[config.mk]
export PLATFORM = asap7
export DESIGN_NAME = register_file
export DESIGN_NICKNAME = d
export VERILOG_FILES = /design/src/rtl/register_file.sv
export SDC_FILE = /design/constraint.sdc
export NUM_CORES = 1
export LEC_CHECK = 0
export BUFFER_PORTS_ARGS = -buffer_cell BUFx2_ASAP7_75t_R
export CORE_AREA = 1.5 1.5 22 22.2
export CORNER = WC
export CTS_CLUSTER_SIZE = 16
export DETAILED_ROUTE_END_ITERATION = 10
export DIE_AREA = 0 0 23.5 23.7
export GPL_TIMING_DRIVEN = 0
export SLEW_MARGIN = 20
export SYNTH_ARGS = -nofsm -noshare
export SYNTH_HDL_FRONTEND = slang
export SYNTH_SLANG_ARGS = --single-unit
[constraint.sdc]
# times in ps, capacitances in fF
create_clock -name clk -period 1268 [get_ports clk]
set_input_delay 380.4 -clock clk [delete_from_list [all_inputs] [get_ports clk]]
set_output_delay 380.4 -clock clk [all_outputs]
set_load 1 [all_outputs]
[src/rtl/register_file.sv]
// General-purpose register file with NZCV status register and branch-condition evaluator.
// Optional write-through read bypass is enabled by defining RF_BYPASS_EN.
module register_file #(
    parameter int DATA_W = 16,
    parameter int NREGS  = 8,
    localparam int ADDR_W = (NREGS > 1) ? $clog2(NREGS) : 1
) (
    input  logic              clk,
    input  logic              reset,
    input  logic [ADDR_W-1:0] RdAddrA,
    input  logic [ADDR_W-1:0] RdAddrB,
    output logic [DATA_W-1:0] A_out,
    output logic [DATA_W-1:0] B_out,
    input  logic              WrEn,
    input  logic [ADDR_W-1:0] WrAddr,
    input  logic [DATA_W-1:0] WrData,
    input  logic              FlagsWrEn,
    input  logic [3:0]        FlagsNZCV_in,
    output logic [3:0]        FlagsNZCV,
    output logic              AddSubCBin,
    input  logic [3:0]        Cond,
    output logic              CondTrue
);

    logic [DATA_W-1:0] regs_q [NREGS];
    logic [3:0]        flags_reg;

    generate
        for (genvar gi = 0; gi < NREGS; gi++) begin : g_reg
            logic [DATA_W-1:0] data_reg;

            always_ff @(posedge clk or posedge reset) begin
                if (reset) begin
                    data_reg <= '0;
                end else if (WrEn && (WrAddr == ADDR_W'(gi))) begin
                    data_reg <= WrData;
                end
            end

            assign regs_q[gi] = data_reg;
        end
    endgenerate

    always_ff @(posedge clk or posedge reset) begin
        if (reset) begin
            flags_reg <= 4'b0000;
        end else if (FlagsWrEn) begin
            flags_reg <= FlagsNZCV_in;
        end
    end

    logic [DATA_W-1:0] stored_a;
    logic [DATA_W-1:0] stored_b;

    always_comb begin
        stored_a = '0;
        stored_b = '0;
        if (32'(RdAddrA) < NREGS) stored_a = regs_q[RdAddrA];
        if (32'(RdAddrB) < NREGS) stored_b = regs_q[RdAddrB];
    end

`ifdef RF_BYPASS_EN
    // Write data is forwarded only when the write will actually land, so reset masks it.
    logic bypass_a;
    logic bypass_b;

    assign bypass_a = WrEn && !reset && (RdAddrA == WrAddr);
    assign bypass_b = WrEn && !reset && (RdAddrB == WrAddr);
    assign A_out    = bypass_a ? WrData : stored_a;
    assign B_out    = bypass_b ? WrData : stored_b;
`else
    assign A_out = stored_a;
    assign B_out = stored_b;
`endif

    assign FlagsNZCV  = flags_reg;
    assign AddSubCBin = flags_reg[1];

    logic flag_n;
    logic flag_z;
    logic flag_c;
    logic flag_v;

    assign flag_n = flags_reg[3];
    assign flag_z = flags_reg[2];
    assign flag_c = flags_reg[1];
    assign flag_v = flags_reg[0];

    always_comb begin
        CondTrue = 1'b0;
        case (Cond)
            4'b0000: CondTrue = flag_z;
            4'b0001: CondTrue = !flag_z;
            4'b0010: CondTrue = flag_c;
            4'b0011: CondTrue = !flag_c;
            4'b0100: CondTrue = flag_n;
            4'b0101: CondTrue = !flag_n;
            4'b0110: CondTrue = flag_v;
            4'b0111: CondTrue = !flag_v;
            4'b1000: CondTrue = flag_c && !flag_z;
            4'b1001: CondTrue = !flag_c || flag_z;
            4'b1010: CondTrue = (flag_n == flag_v);
            4'b1011: CondTrue = (flag_n != flag_v);
            4'b1100: CondTrue = !flag_z && (flag_n == flag_v);
            4'b1101: CondTrue = flag_z || (flag_n != flag_v);
            4'b1110: CondTrue = 1'b1;
            default: CondTrue = 1'b0;
        endcase
    end

endmodule
==> results of run 1 <==
## power by group
group | total, mW | switching, mW | internal, mW
Combinational | 0.105 | 0.0444 | 0.0593
Clock | 0.0996 | 0.0439 | 0.0555
Sequential | 0.132 | 0.0183 | 0.114
## cells in the mapped netlist (all sizes together)
| library cell | count |
|---|---|
| AND4 | 2 |
| AO21 | 65 |
| BUF | 70 |
| DFFASRHQN | 132 |
| INV | 85 |
| NAND2 | 233 |
| NOR2 | 32 |
| OA21 | 166 |
| OA211 | 98 |
| OR3 | 41 |
| TIEHI | 1 |
| XNOR2 | 1 |
| XOR2 | 1 |
## worst register-to-register path: stages, from the launching register on
cell and delay, ps:
DFFASRHQNx1 117, NAND2x1 34, OA21x2 35
## cell type report
class	instances	share of cell area (%)
Inverter	85	2.715
Multi-Input combinational cell	639	42.24
Clock buffer	20	2.735
Buffer	70	5.651
Timing Repair Buffer	73	4.338
Tap cell	152	3.046
Clock inverter	12	0.9218
Tie cell	132	3.968
Sequential cell	132	34.39
## per-stage QoR
step           util [%]  power, mW  area (µm²)  hold WS, ps  instances
2_1_floorplan         -     0.2173       129.4        99.85       1058
3_3_place_gp      33.07     0.2372       138.9        103.2       1279
3_5_place_dp      33.38     0.2380       140.2        102.2       1283
4_1_cts           34.65     0.3379       145.5        103.0       1315
5_1_grt           34.65     0.3477       145.5        104.9       1315
6_report          34.65     0.3366       145.5        102.4       1315
## cell families (layout without fill, tap and decap cells)
kind of cell	count (synthesis)	in the layout
AO/OA/AOI/OAI	329	329
AND/OR/NAND/NOR	308	308
buffers and inverters	155	260
flip-flops	132	132
XOR/XNOR	2	2
other	1	132
## per-layer routing
metal  vias to the layer above  track usage, %  part of all wire, %
M1                        3420               -                    -
M2                        5497           18.37                   40
M3                         676           13.74                   46
M4                          69           2.462                   12
M5                           0           1.495                  2.2
M6                           0               0                    0
M7                           -               0                    0
## final timing paths
check | cells after the start | startpoint | end | slack [ps]
worst max-delay path | 6 | RdAddrA[2] | A_out[9] | 233
max in group asynchronous | 4 | reset | g_reg[3].data_reg[10]$_DFFE_PP0P_ | 824
min in group asynchronous | 2 | reset | FlagsNZCV[3]$_DFFE_PP0P_ | 275
worst min-delay path | 2 | g_reg[6].data_reg[0]$_DFFE_PP0P_ | g_reg[6].data_reg[0]$_DFFE_PP0P_ | 102
worst min register to register | 2 | g_reg[6].data_reg[0]$_DFFE_PP0P_ | g_reg[6].data_reg[0]$_DFFE_PP0P_ | 102
worst max register to register | 2 | g_reg[5].data_reg[11]$_DFFE_PP0P_ | g_reg[5].data_reg[11]$_DFFE_PP0P_ | 1055
==> run_results.csv, run 1 <==
group,metric,value,unit
timing,tns,0,ps
synth,ys.warnings.count,1,
detailed_routing,wl_m2,1.385,mm
timing,fin_crit,1035,ps
synth,synth-simple-area-share,21.88,%
timing,finalMaxSlewViolations,0,
pwr,leakage,1364,nW
layout,n_antenna_cell,0,
placed_design,port_buffers,69,
timing,final.setup.worst_slack,232.7,ps
layout,syn_to_final_growth,17.66,%
synth,avgSynthCellArea,0.1334,µm²
detailed_routing,m4_length,405,µm
detailed_routing,wl_per_cell,2.611,µm
layout,largest_reg_flops,128,
placed_design,place_congestion,0.5903,
synth,netlist_area,123.7,µm²
timing,finalHoldViolCount,0,
detailed_routing,drc_errors,0,
clocking,cts_resized,0,
detailed_routing,ant_nets,0,
timing,worst_pin_slew,111.5,ps
clocking,cts_setup_buffers,0,
detailed_routing,vias,9662,
clocking,clk_path_buf_depth,2,
critical_path,critical_path.most_common_cell,"BUFx2",
layout,multi_input_area,61.47,µm²
synth,synth.area.top_cells,"DFFASRHQNx1, NAND2x1, OA21x2",
layout,layout.area.seq,50.04,µm²
clocking,hold_buffers,0,
floorplan,core_area,420.0,µm²
critical_path,crit_type,"in -> out",
synth,ys_types,21,
synth,synth_fa_ha_area_share,0,%
floorplan,start_util,29.45,%
synth,synth-seq-cells,132,
layout,mostFrequentLayoutCells,"NAND2x1, OA21x2, DFFASRHQNx1, TIEHIx1, OA211x2",
floorplan,rows,76,
critical_path,crit_buf_inv,4,
detailed_routing,drt_first_pass_iters,4,
clocking,cts_sinks,132,
timing,period_share,81.65,%
timing,slew_headroom,65.17,%
clocking,clk_latency,128,ps
critical_path,crit_chain,"BUFx2 -> INVx1 -> BUFx2 -> OR3x1 -> OA21x2 -> BUFx2",
clocking,cts_tree,"done",
floorplan,die_y,23.70,µm
grt,grtUsageTotal,7.363,%
clocking,root_buffer,"BUFx4",
detailed_routing,postRouteWirelength,3.434,mm
timing,final-setup-viol-count,0,
grt,grt_pass1_wl,5.033,mm
layout,final_common_cell,"NAND2x1",
placed_design,dp_slack,233.9,ps
flow_run,cap_violations,0,
floorplan,boundaryPins,75,
timing,rsz0062_at_grt,"false",
grt,gr-total-overflow,0,
pwr,powerDensity,2313,nW/µm²
critical_path,worstSetupStartpointType,"input pin",
floorplan,die_area,557.0,µm²
timing,skew,0,ps
detailed_routing,avgViaCountPerCell,7.348,
detailed_routing,drtIter0Drc,229,
detailed_routing,wl_m3,1.567,mm
timing,max_freq,0.9659,GHz
synth,synthCells,927,
critical_path,critPathCaptureType,"output port",
hold_path,worst_hold_path_type,"reg -> reg",
grt,grt_max_degree,31,
pwr,worst_ir_drop_vdd,0.8019,mV
synth,synth_xor_area_share,0.2829,%
layout,nFillCells,2017,
layout,layout-drive-gt1-share,38.95,%
critical_path,cp.arrival,655,ps
synth,yosysSeqAreaShare,40.46,%
grt,grt_pass1_vias,8545,
critical_path,crit_slowest_cell,"BUFx2",
critical_path,required,888,ps
run_status,status,"finished clean",
clocking,numCtsBuffers,17,
placed_design,place_hpwl,2.671,mm
synth,synth_comb_area_leader,"compound AO/OA/AOI/OAI gates",
synth,yosysTopAreaCellShare,40.46,%
synth,synth_compound_area_share,27.54,%
critical_path,cpLargestDelayFamily,"buffers and inverters",
layout,final_nets,1187,
clocking,cts.htree.levels,4,
floorplan,fp.dieW,23.50,µm
clocking,cts.clk_slew.worst_paths,23,ps
synth,yosys.area.top_type,"DFFASRHQNx1",
critical_path,crit_path_max_fanout,10,
critical_path,max_stage_delay,65,ps
Power figures use the tool's default switching activity.
==> run 2: changes to the inputs <==
==> constraint.sdc (replaced) <==
# times in ps, capacitances in fF
create_clock -name clk -period 885 [get_ports clk]
set_input_delay 265.5 -clock clk [delete_from_list [all_inputs] [get_ports clk]]
set_output_delay 265.5 -clock clk [all_outputs]
set_load 1 [all_outputs]
==> run_results.csv, run 2 (synthesis results as in run 1) <==
group,metric,value,unit
pwr,worst_ir_drop_vdd,1.184,mV
layout,final_nets,1186,
hold_path,worst_hold_path_type,"reg -> reg",
grt,grt_max_degree,44,
flow_run,cap_violations,0,
placed_design,port_buffers,69,
floorplan,fp.dieW,23.50,µm
detailed_routing,avgViaCountPerCell,7.377,
critical_path,r2r_cells,2,
critical_path,cpLargestDelayFamily,"buffers and inverters",
layout,final_cell_count_no_fill,1313,
critical_path,crit_buf_inv,4,
timing,final-setup-viol-count,0,
layout,mostFrequentLayoutCells,"NAND2x1, OA21x2, DFFASRHQNx1, TIEHIx1",
hold_path,min_path_cells,2,
timing,rsz0062_at_grt,"false",
layout,layout-drive-gt1-share,38.85,%
pwr,powerDensity,3306,nW/µm²
critical_path,crit_path_max_fanout,10,
critical_path,r2r_setup_slack,675,ps
clocking,root_buffer,"BUFx4",
timing,max_freq,1.231,GHz
pwr,p_sw,0.1462,mW
hold_path,worstHoldStart,"g_reg[3].data_reg[0]$_DFFE_PP0P_",
grt,grt_pass1_wl,4.997,mm
layout,largest_reg_flops,128,
placed_design,place_congestion,0.5883,
placed_design,dp_slack,79.75,ps
layout,final_common_cell,"NAND2x1",
detailed_routing,vias,9686,
critical_path,crit_chain,"BUFx2 -> INVx1 -> BUFx2 -> OR3x1 -> OA21x2 -> BUFx2",
clocking,cts_setup_buffers,0,
clocking,numCtsBuffers,17,
timing,tns,0,ps
pwr,netSwitchingFraction,30.45,%
timing,finalMaxSlewViolations,0,
timing,worst_pin_slew,101.8,ps
detailed_routing,drtIter0Drc,211,
timing,slew_headroom,68.17,%
clocking,clk_latency,128,ps
clocking,cts_resized,0,
detailed_routing,postRouteWirelength,3.422,mm
pwr,seq_power_share,39.5,%
critical_path,r2r_start,"g_reg[7].data_reg[11]$_DFFE_PP0P_",
floorplan,core_area,420.0,µm²
clocking,cts.htree.levels,4,
layout,n_antenna_cell,0,
critical_path,crit_slowest_cell,"BUFx2",
pwr,p_int,0.3324,mW
detailed_routing,ant_nets,0,
placed_design,place_hpwl,2.623,mm
critical_path,rr_endpoint,"g_reg[7].data_reg[11]$_DFFE_PP0P_",
floorplan,rows,76,
grt,grtUsageTotal,7.337,%
timing,finalHoldViolCount,0,
hold_path,holdPathEnd,"g_reg[3].data_reg[0]$_DFFE_PP0P_",
layout,final_cell_area,145.2,µm²
pwr,clkPwrFrac,29.4,%
pwr,power_frac_comb,31.0,%
clocking,cts.clk_slew.worst_paths,22,ps
clocking,hold_buffers,0,
timing,final.setup.worst_slack,72.93,ps
critical_path,cp.arrival,547,ps
run_status,status,"finished clean",
detailed_routing,drt_first_pass_iters,4,
timing,skew,0,ps
grt,gr-total-overflow,0,
placed_design,place_inst,1282,
floorplan,boundaryPins,75,
grt,grt_pass1_vias,8565,
placed_design,postPlaceCellArea,140.1,µm²
critical_path,required,620,ps
pwr,leakage,1362,nW
clocking,cts_sinks,132,
critical_path,max_stage_delay,67,ps
critical_path,worstSetupStartpointType,"input pin",
critical_path,crit_type,"in -> out",
detailed_routing,wl_per_cell,2.606,µm
detailed_routing,drc_errors,0,
timing,fin_crit,812.1,ps
clocking,cts_tree,"done",
timing,period_share,91.76,%
critical_path,critical_path.most_common_cell,"BUFx2",
floorplan,start_util,29.45,%
floorplan,die_y,23.70,µm
layout,syn_to_final_growth,17.39,%
floorplan,die_area,557.0,µm²
critical_path,critPathCaptureType,"output port",
clocking,clk_path_buf_depth,2,
==> run 2: cell types whose count changed in the layout (fill, tap and decap cells not counted), sizes merged <==
cell     delta
BUF         +4
CKINVDC     -1
INV         -5
==> run 2: metrics by stage <==
step           utilization [%]  hold WS [ps]  power [mW]
4_1_cts                  34.57         102.7      0.4821
3_5_place_dp             33.37         102.6      0.3401
5_1_grt                  34.57         105.2      0.4961
2_1_floorplan                -         99.85      0.3101
6_report                 34.57         102.7      0.4800
3_3_place_gp             33.07         102.7      0.3385
==> run 2: routing by layer <==
layer	GRT usage, %	vias to the layer above	routed length, µm
M3	13.51	652	1540
M7	0	-	0
M4	2.579	53	392
M5	1.423	0	64
M1	-	3417	-
M2	18.47	5564	1424
M6	0	0	0
==> run 2: worst max path at each step <==
stage | start | end | slack (ps) | cells after the start
floorplan | RdAddrA[1] | A_out[13] | 154 | 5
global placement | RdAddrA[2] | A_out[5] | 83 | 6
detailed placement | RdAddrA[2] | A_out[5] | 80 | 6
CTS | RdAddrA[2] | A_out[5] | 80 | 6
global route | RdAddrA[2] | A_out[8] | 69 | 6
finish | RdAddrA[2] | A_out[6] | 73 | 6
==> run 2: final cells by class <==
class / count / area, µm²
plain buffers: 70 / 8.223
multi-input cells: 639 / 61.47
clock buffers: 25 / 4.549
repair buffers: 72 / 6.226
flip-flops and latches: 132 / 50.04
inverters: 85 / 3.980
fillers: 2009 / 274.8
clock inverters: 6 / 0.4957
tie cells: 132 / 5.774
well taps: 152 / 4.432
==> run 2: power groups by stage <==
| stage | logic, mW | clock network (mW) | registers (mW) |
|---|---|---|---|
| after CTS | 0.149 | 0.143 | 0.190 |
| after global placement | 0.146 | 0 | 0.193 |
| after floorplan | 0.121 | 0 | 0.190 |
| final | 0.149 | 0.141 | 0.190 |
| after detailed placement | 0.148 | 0 | 0.192 |
| after global routing | 0.156 | 0.148 | 0.192 |
==> run 2: worst min-delay path, delay by kind of cell, from the launching register on <==
family	cells	cell delay, ps
DFF	1	85
AOI/OAI and AO/OA	1	24
and+or+nand+nor	1	16
==> run 3: changes to the inputs <==
--- a/config.mk
+++ b/config.mk
@@ -11,8 +11,9 @@
 export CTS_CLUSTER_SIZE = 16
 export DETAILED_ROUTE_END_ITERATION = 10
 export DIE_AREA = 0 0 23.5 23.7
-export GPL_TIMING_DRIVEN = 0
+export GPL_TIMING_DRIVEN = 1
 export SLEW_MARGIN = 20
 export SYNTH_ARGS = -nofsm -noshare
 export SYNTH_HDL_FRONTEND = slang
 export SYNTH_SLANG_ARGS = --single-unit
+export TNS_END_PERCENT = 100
==> constraint.sdc (replaced) <==
# times in ps, capacitances in fF
create_clock -name clk -period 885 [get_ports clk]
set_input_delay 265.5 -clock clk [delete_from_list [all_inputs] [get_ports clk]]
set_output_delay 265.5 -clock clk [all_outputs]
set_load 0.5 [all_outputs]
==> run_results.csv, run 3 (synthesis results as in run 1) <==
group,metric,value,unit
timing,max_freq,1.194,GHz
clocking,hold_buffers,0,
hold_path,min_path_cells,2,
grt,grt_max_degree,56,
clocking,clk_path_buf_depth,2,
clocking,cts_setup_buffers,0,
timing,skew,0,ps
critical_path,rr_endpoint,"g_reg[2].data_reg[6]$_DFFE_PP0P_",
critical_path,required,620,ps
clocking,cts_tree,"done",
layout,nFillCells,1995,
clocking,cts.htree.levels,4,
layout,final_common_cell,"NAND2x1",
timing,worst_pin_slew,246.6,ps
timing,final-setup-viol-count,0,
timing,finalMaxSlewViolations,0,
detailed_routing,avgViaCountPerCell,7.196,
pwr,worst_ir_drop_vdd,1.173,mV
detailed_routing,wl_m3,1.430,mm
clocking,cts.clk_slew.worst_paths,22,ps
floorplan,die_y,23.70,µm
detailed_routing,postRouteWirelength,3.041,mm
floorplan,boundaryPins,75,
placed_design,place_hpwl,2.013,mm
floorplan,core_area,420.0,µm²
detailed_routing,wl_per_cell,2.368,µm
placed_design,dp_slack,53.19,ps
hold_path,worstHoldStart,"g_reg[6].data_reg[7]$_DFFE_PP0P_",
grt,gr-total-overflow,0,
clocking,cts_resized,0,
critical_path,r2r_setup_slack,675,ps
pwr,leakage,1269,nW
detailed_routing,vias,9240,
timing,final.setup.worst_slack,47.57,ps
floorplan,start_util,29.45,%
critical_path,cp.arrival,572,ps
detailed_routing,drtIter0Drc,186,
timing,period_share,94.62,%
detailed_routing,ant_nets,0,
timing,finalHoldViolCount,0,
layout,layout-drive-gt1-share,37.28,%
timing,slew_headroom,22.94,%
critical_path,max_stage_delay,64,ps
floorplan,rows,76,
critical_path,r2r_cells,2,
clocking,clk_latency,124,ps
clocking,cts_sinks,132,
timing,rsz0062_at_grt,"false",
critical_path,critPathCaptureType,"output port",
timing,tns,0,ps
run_status,status,"finished clean",
layout,syn_to_final_growth,13.72,%
clocking,root_buffer,"BUFx4",
critical_path,worstSetupStartpointType,"input pin",
grt,grt_pass1_wl,4.552,mm
detailed_routing,m4_length,273,µm
grt,grt_pass1_vias,8136,
layout,n_antenna_cell,0,
floorplan,die_area,557.0,µm²
detailed_routing,drt_first_pass_iters,4,
placed_design,place_congestion,0.5516,
layout,final_nets,1156,
detailed_routing,drc_errors,0,
hold_path,worst_hold_path_type,"reg -> reg",
critical_path,r2r_start,"g_reg[2].data_reg[6]$_DFFE_PP0P_",
clocking,numCtsBuffers,17,
detailed_routing,wl_m2,1.265,mm
floorplan,fp.dieW,23.50,µm
layout,mostFrequentLayoutCells,"NAND2x1, OA21x2, DFFASRHQNx1, TIEHIx1, OA211x2",
pwr,powerDensity,3333,nW/µm²
critical_path,crit_path_max_fanout,30,
critical_path,crit_type,"in -> out",
flow_run,cap_violations,0,
timing,fin_crit,837.4,ps
critical_path,crit_chain,"BUFx3 -> BUFx6f -> NAND2x1 -> OA211x2 -> AO21x1 -> OA21x2 -> BUFx2",
critical_path,crit_slowest_cell,"BUFx6f",
grt,grtUsageTotal,6.450,%
placed_design,port_buffers,74,
layout,largest_reg_flops,128,
hold_path,holdPathEnd,"g_reg[6].data_reg[7]$_DFFE_PP0P_",
-- run 3: changes by cell type in the layout (fill, tap and decap cells not counted), sizes merged --
cell / before / now
BUF: 167 / 133
INV: 91 / 96
-- run 3: layout make-up --
| class | count | area (µm²) | share of cell area, % |
|---|---|---|---|
| Multi-Input combinational cell | 639 | 61.47 | 43.70 |
| Sequential cell | 132 | 50.04 | 35.58 |
| Timing Repair Buffer | 112 | 9.987 | 7.101 |
| Tie cell | 132 | 5.774 | 4.105 |
| Tap cell | 152 | 4.432 | 3.151 |
| Clock buffer | 21 | 4.068 | 2.892 |
| Inverter | 85 | 3.966 | 2.820 |
| Clock inverter | 11 | 0.9185 | 0.6531 |
-- run 3: through the flow --
step	hold WS, ps	cells	util, %	instance area, µm²	total power, mW
floorplan	99.85	1058	-	129.4	0.3088
global placement	103.1	1242	31.89	133.9	0.3303
detailed placement	102.5	1244	31.98	134.3	0.3312
CTS	103.4	1276	33.17	139.3	0.4701
global route	105.8	1284	33.49	140.7	0.4850
finish	102.8	1284	33.49	140.7	0.4687
-- run 3: critical path: cells and delay by family --
family | cells | cell delay (ps)
and+or+nand+nor | 1 | 20
AOI/OAI and AO/OA | 3 | 126
buffers and inverters | 3 | 146
-- run 3: routing by layer --
metal	share of wire (%)	vias up	track usage [%]
M7	0	-	0
M5	2.4	0	1.409
M2	42	5327	15.94
M1	-	3358	-
M6	0	0	0
M4	9.0	51	1.907
M3	47	504	12.30
-- run 3: where the power goes --
group / switching, mW / internal (mW) / total, mW / leakage [nW]
combinational: 0.0586 / 0.0814 / 0.141 / 811
sequential: 0.0262 / 0.163 / 0.190 / 361
clock: 0.0596 / 0.0787 / 0.138 / 97.2
-- run 3: how the worst max path moves through the flow --
stage                     startpoint   endpoint  slack (ps)  cells after the start
after floorplan           RdAddrA[1]  A_out[13]         156                      5
after global placement    RdAddrB[1]   B_out[6]          52                      7
after detailed placement  RdAddrB[1]  B_out[11]          53                      7
after CTS                 RdAddrB[1]  B_out[11]          52                      7
after global routing      RdAddrB[1]  B_out[11]          40                      7
final                     RdAddrB[1]  B_out[11]          48                      7
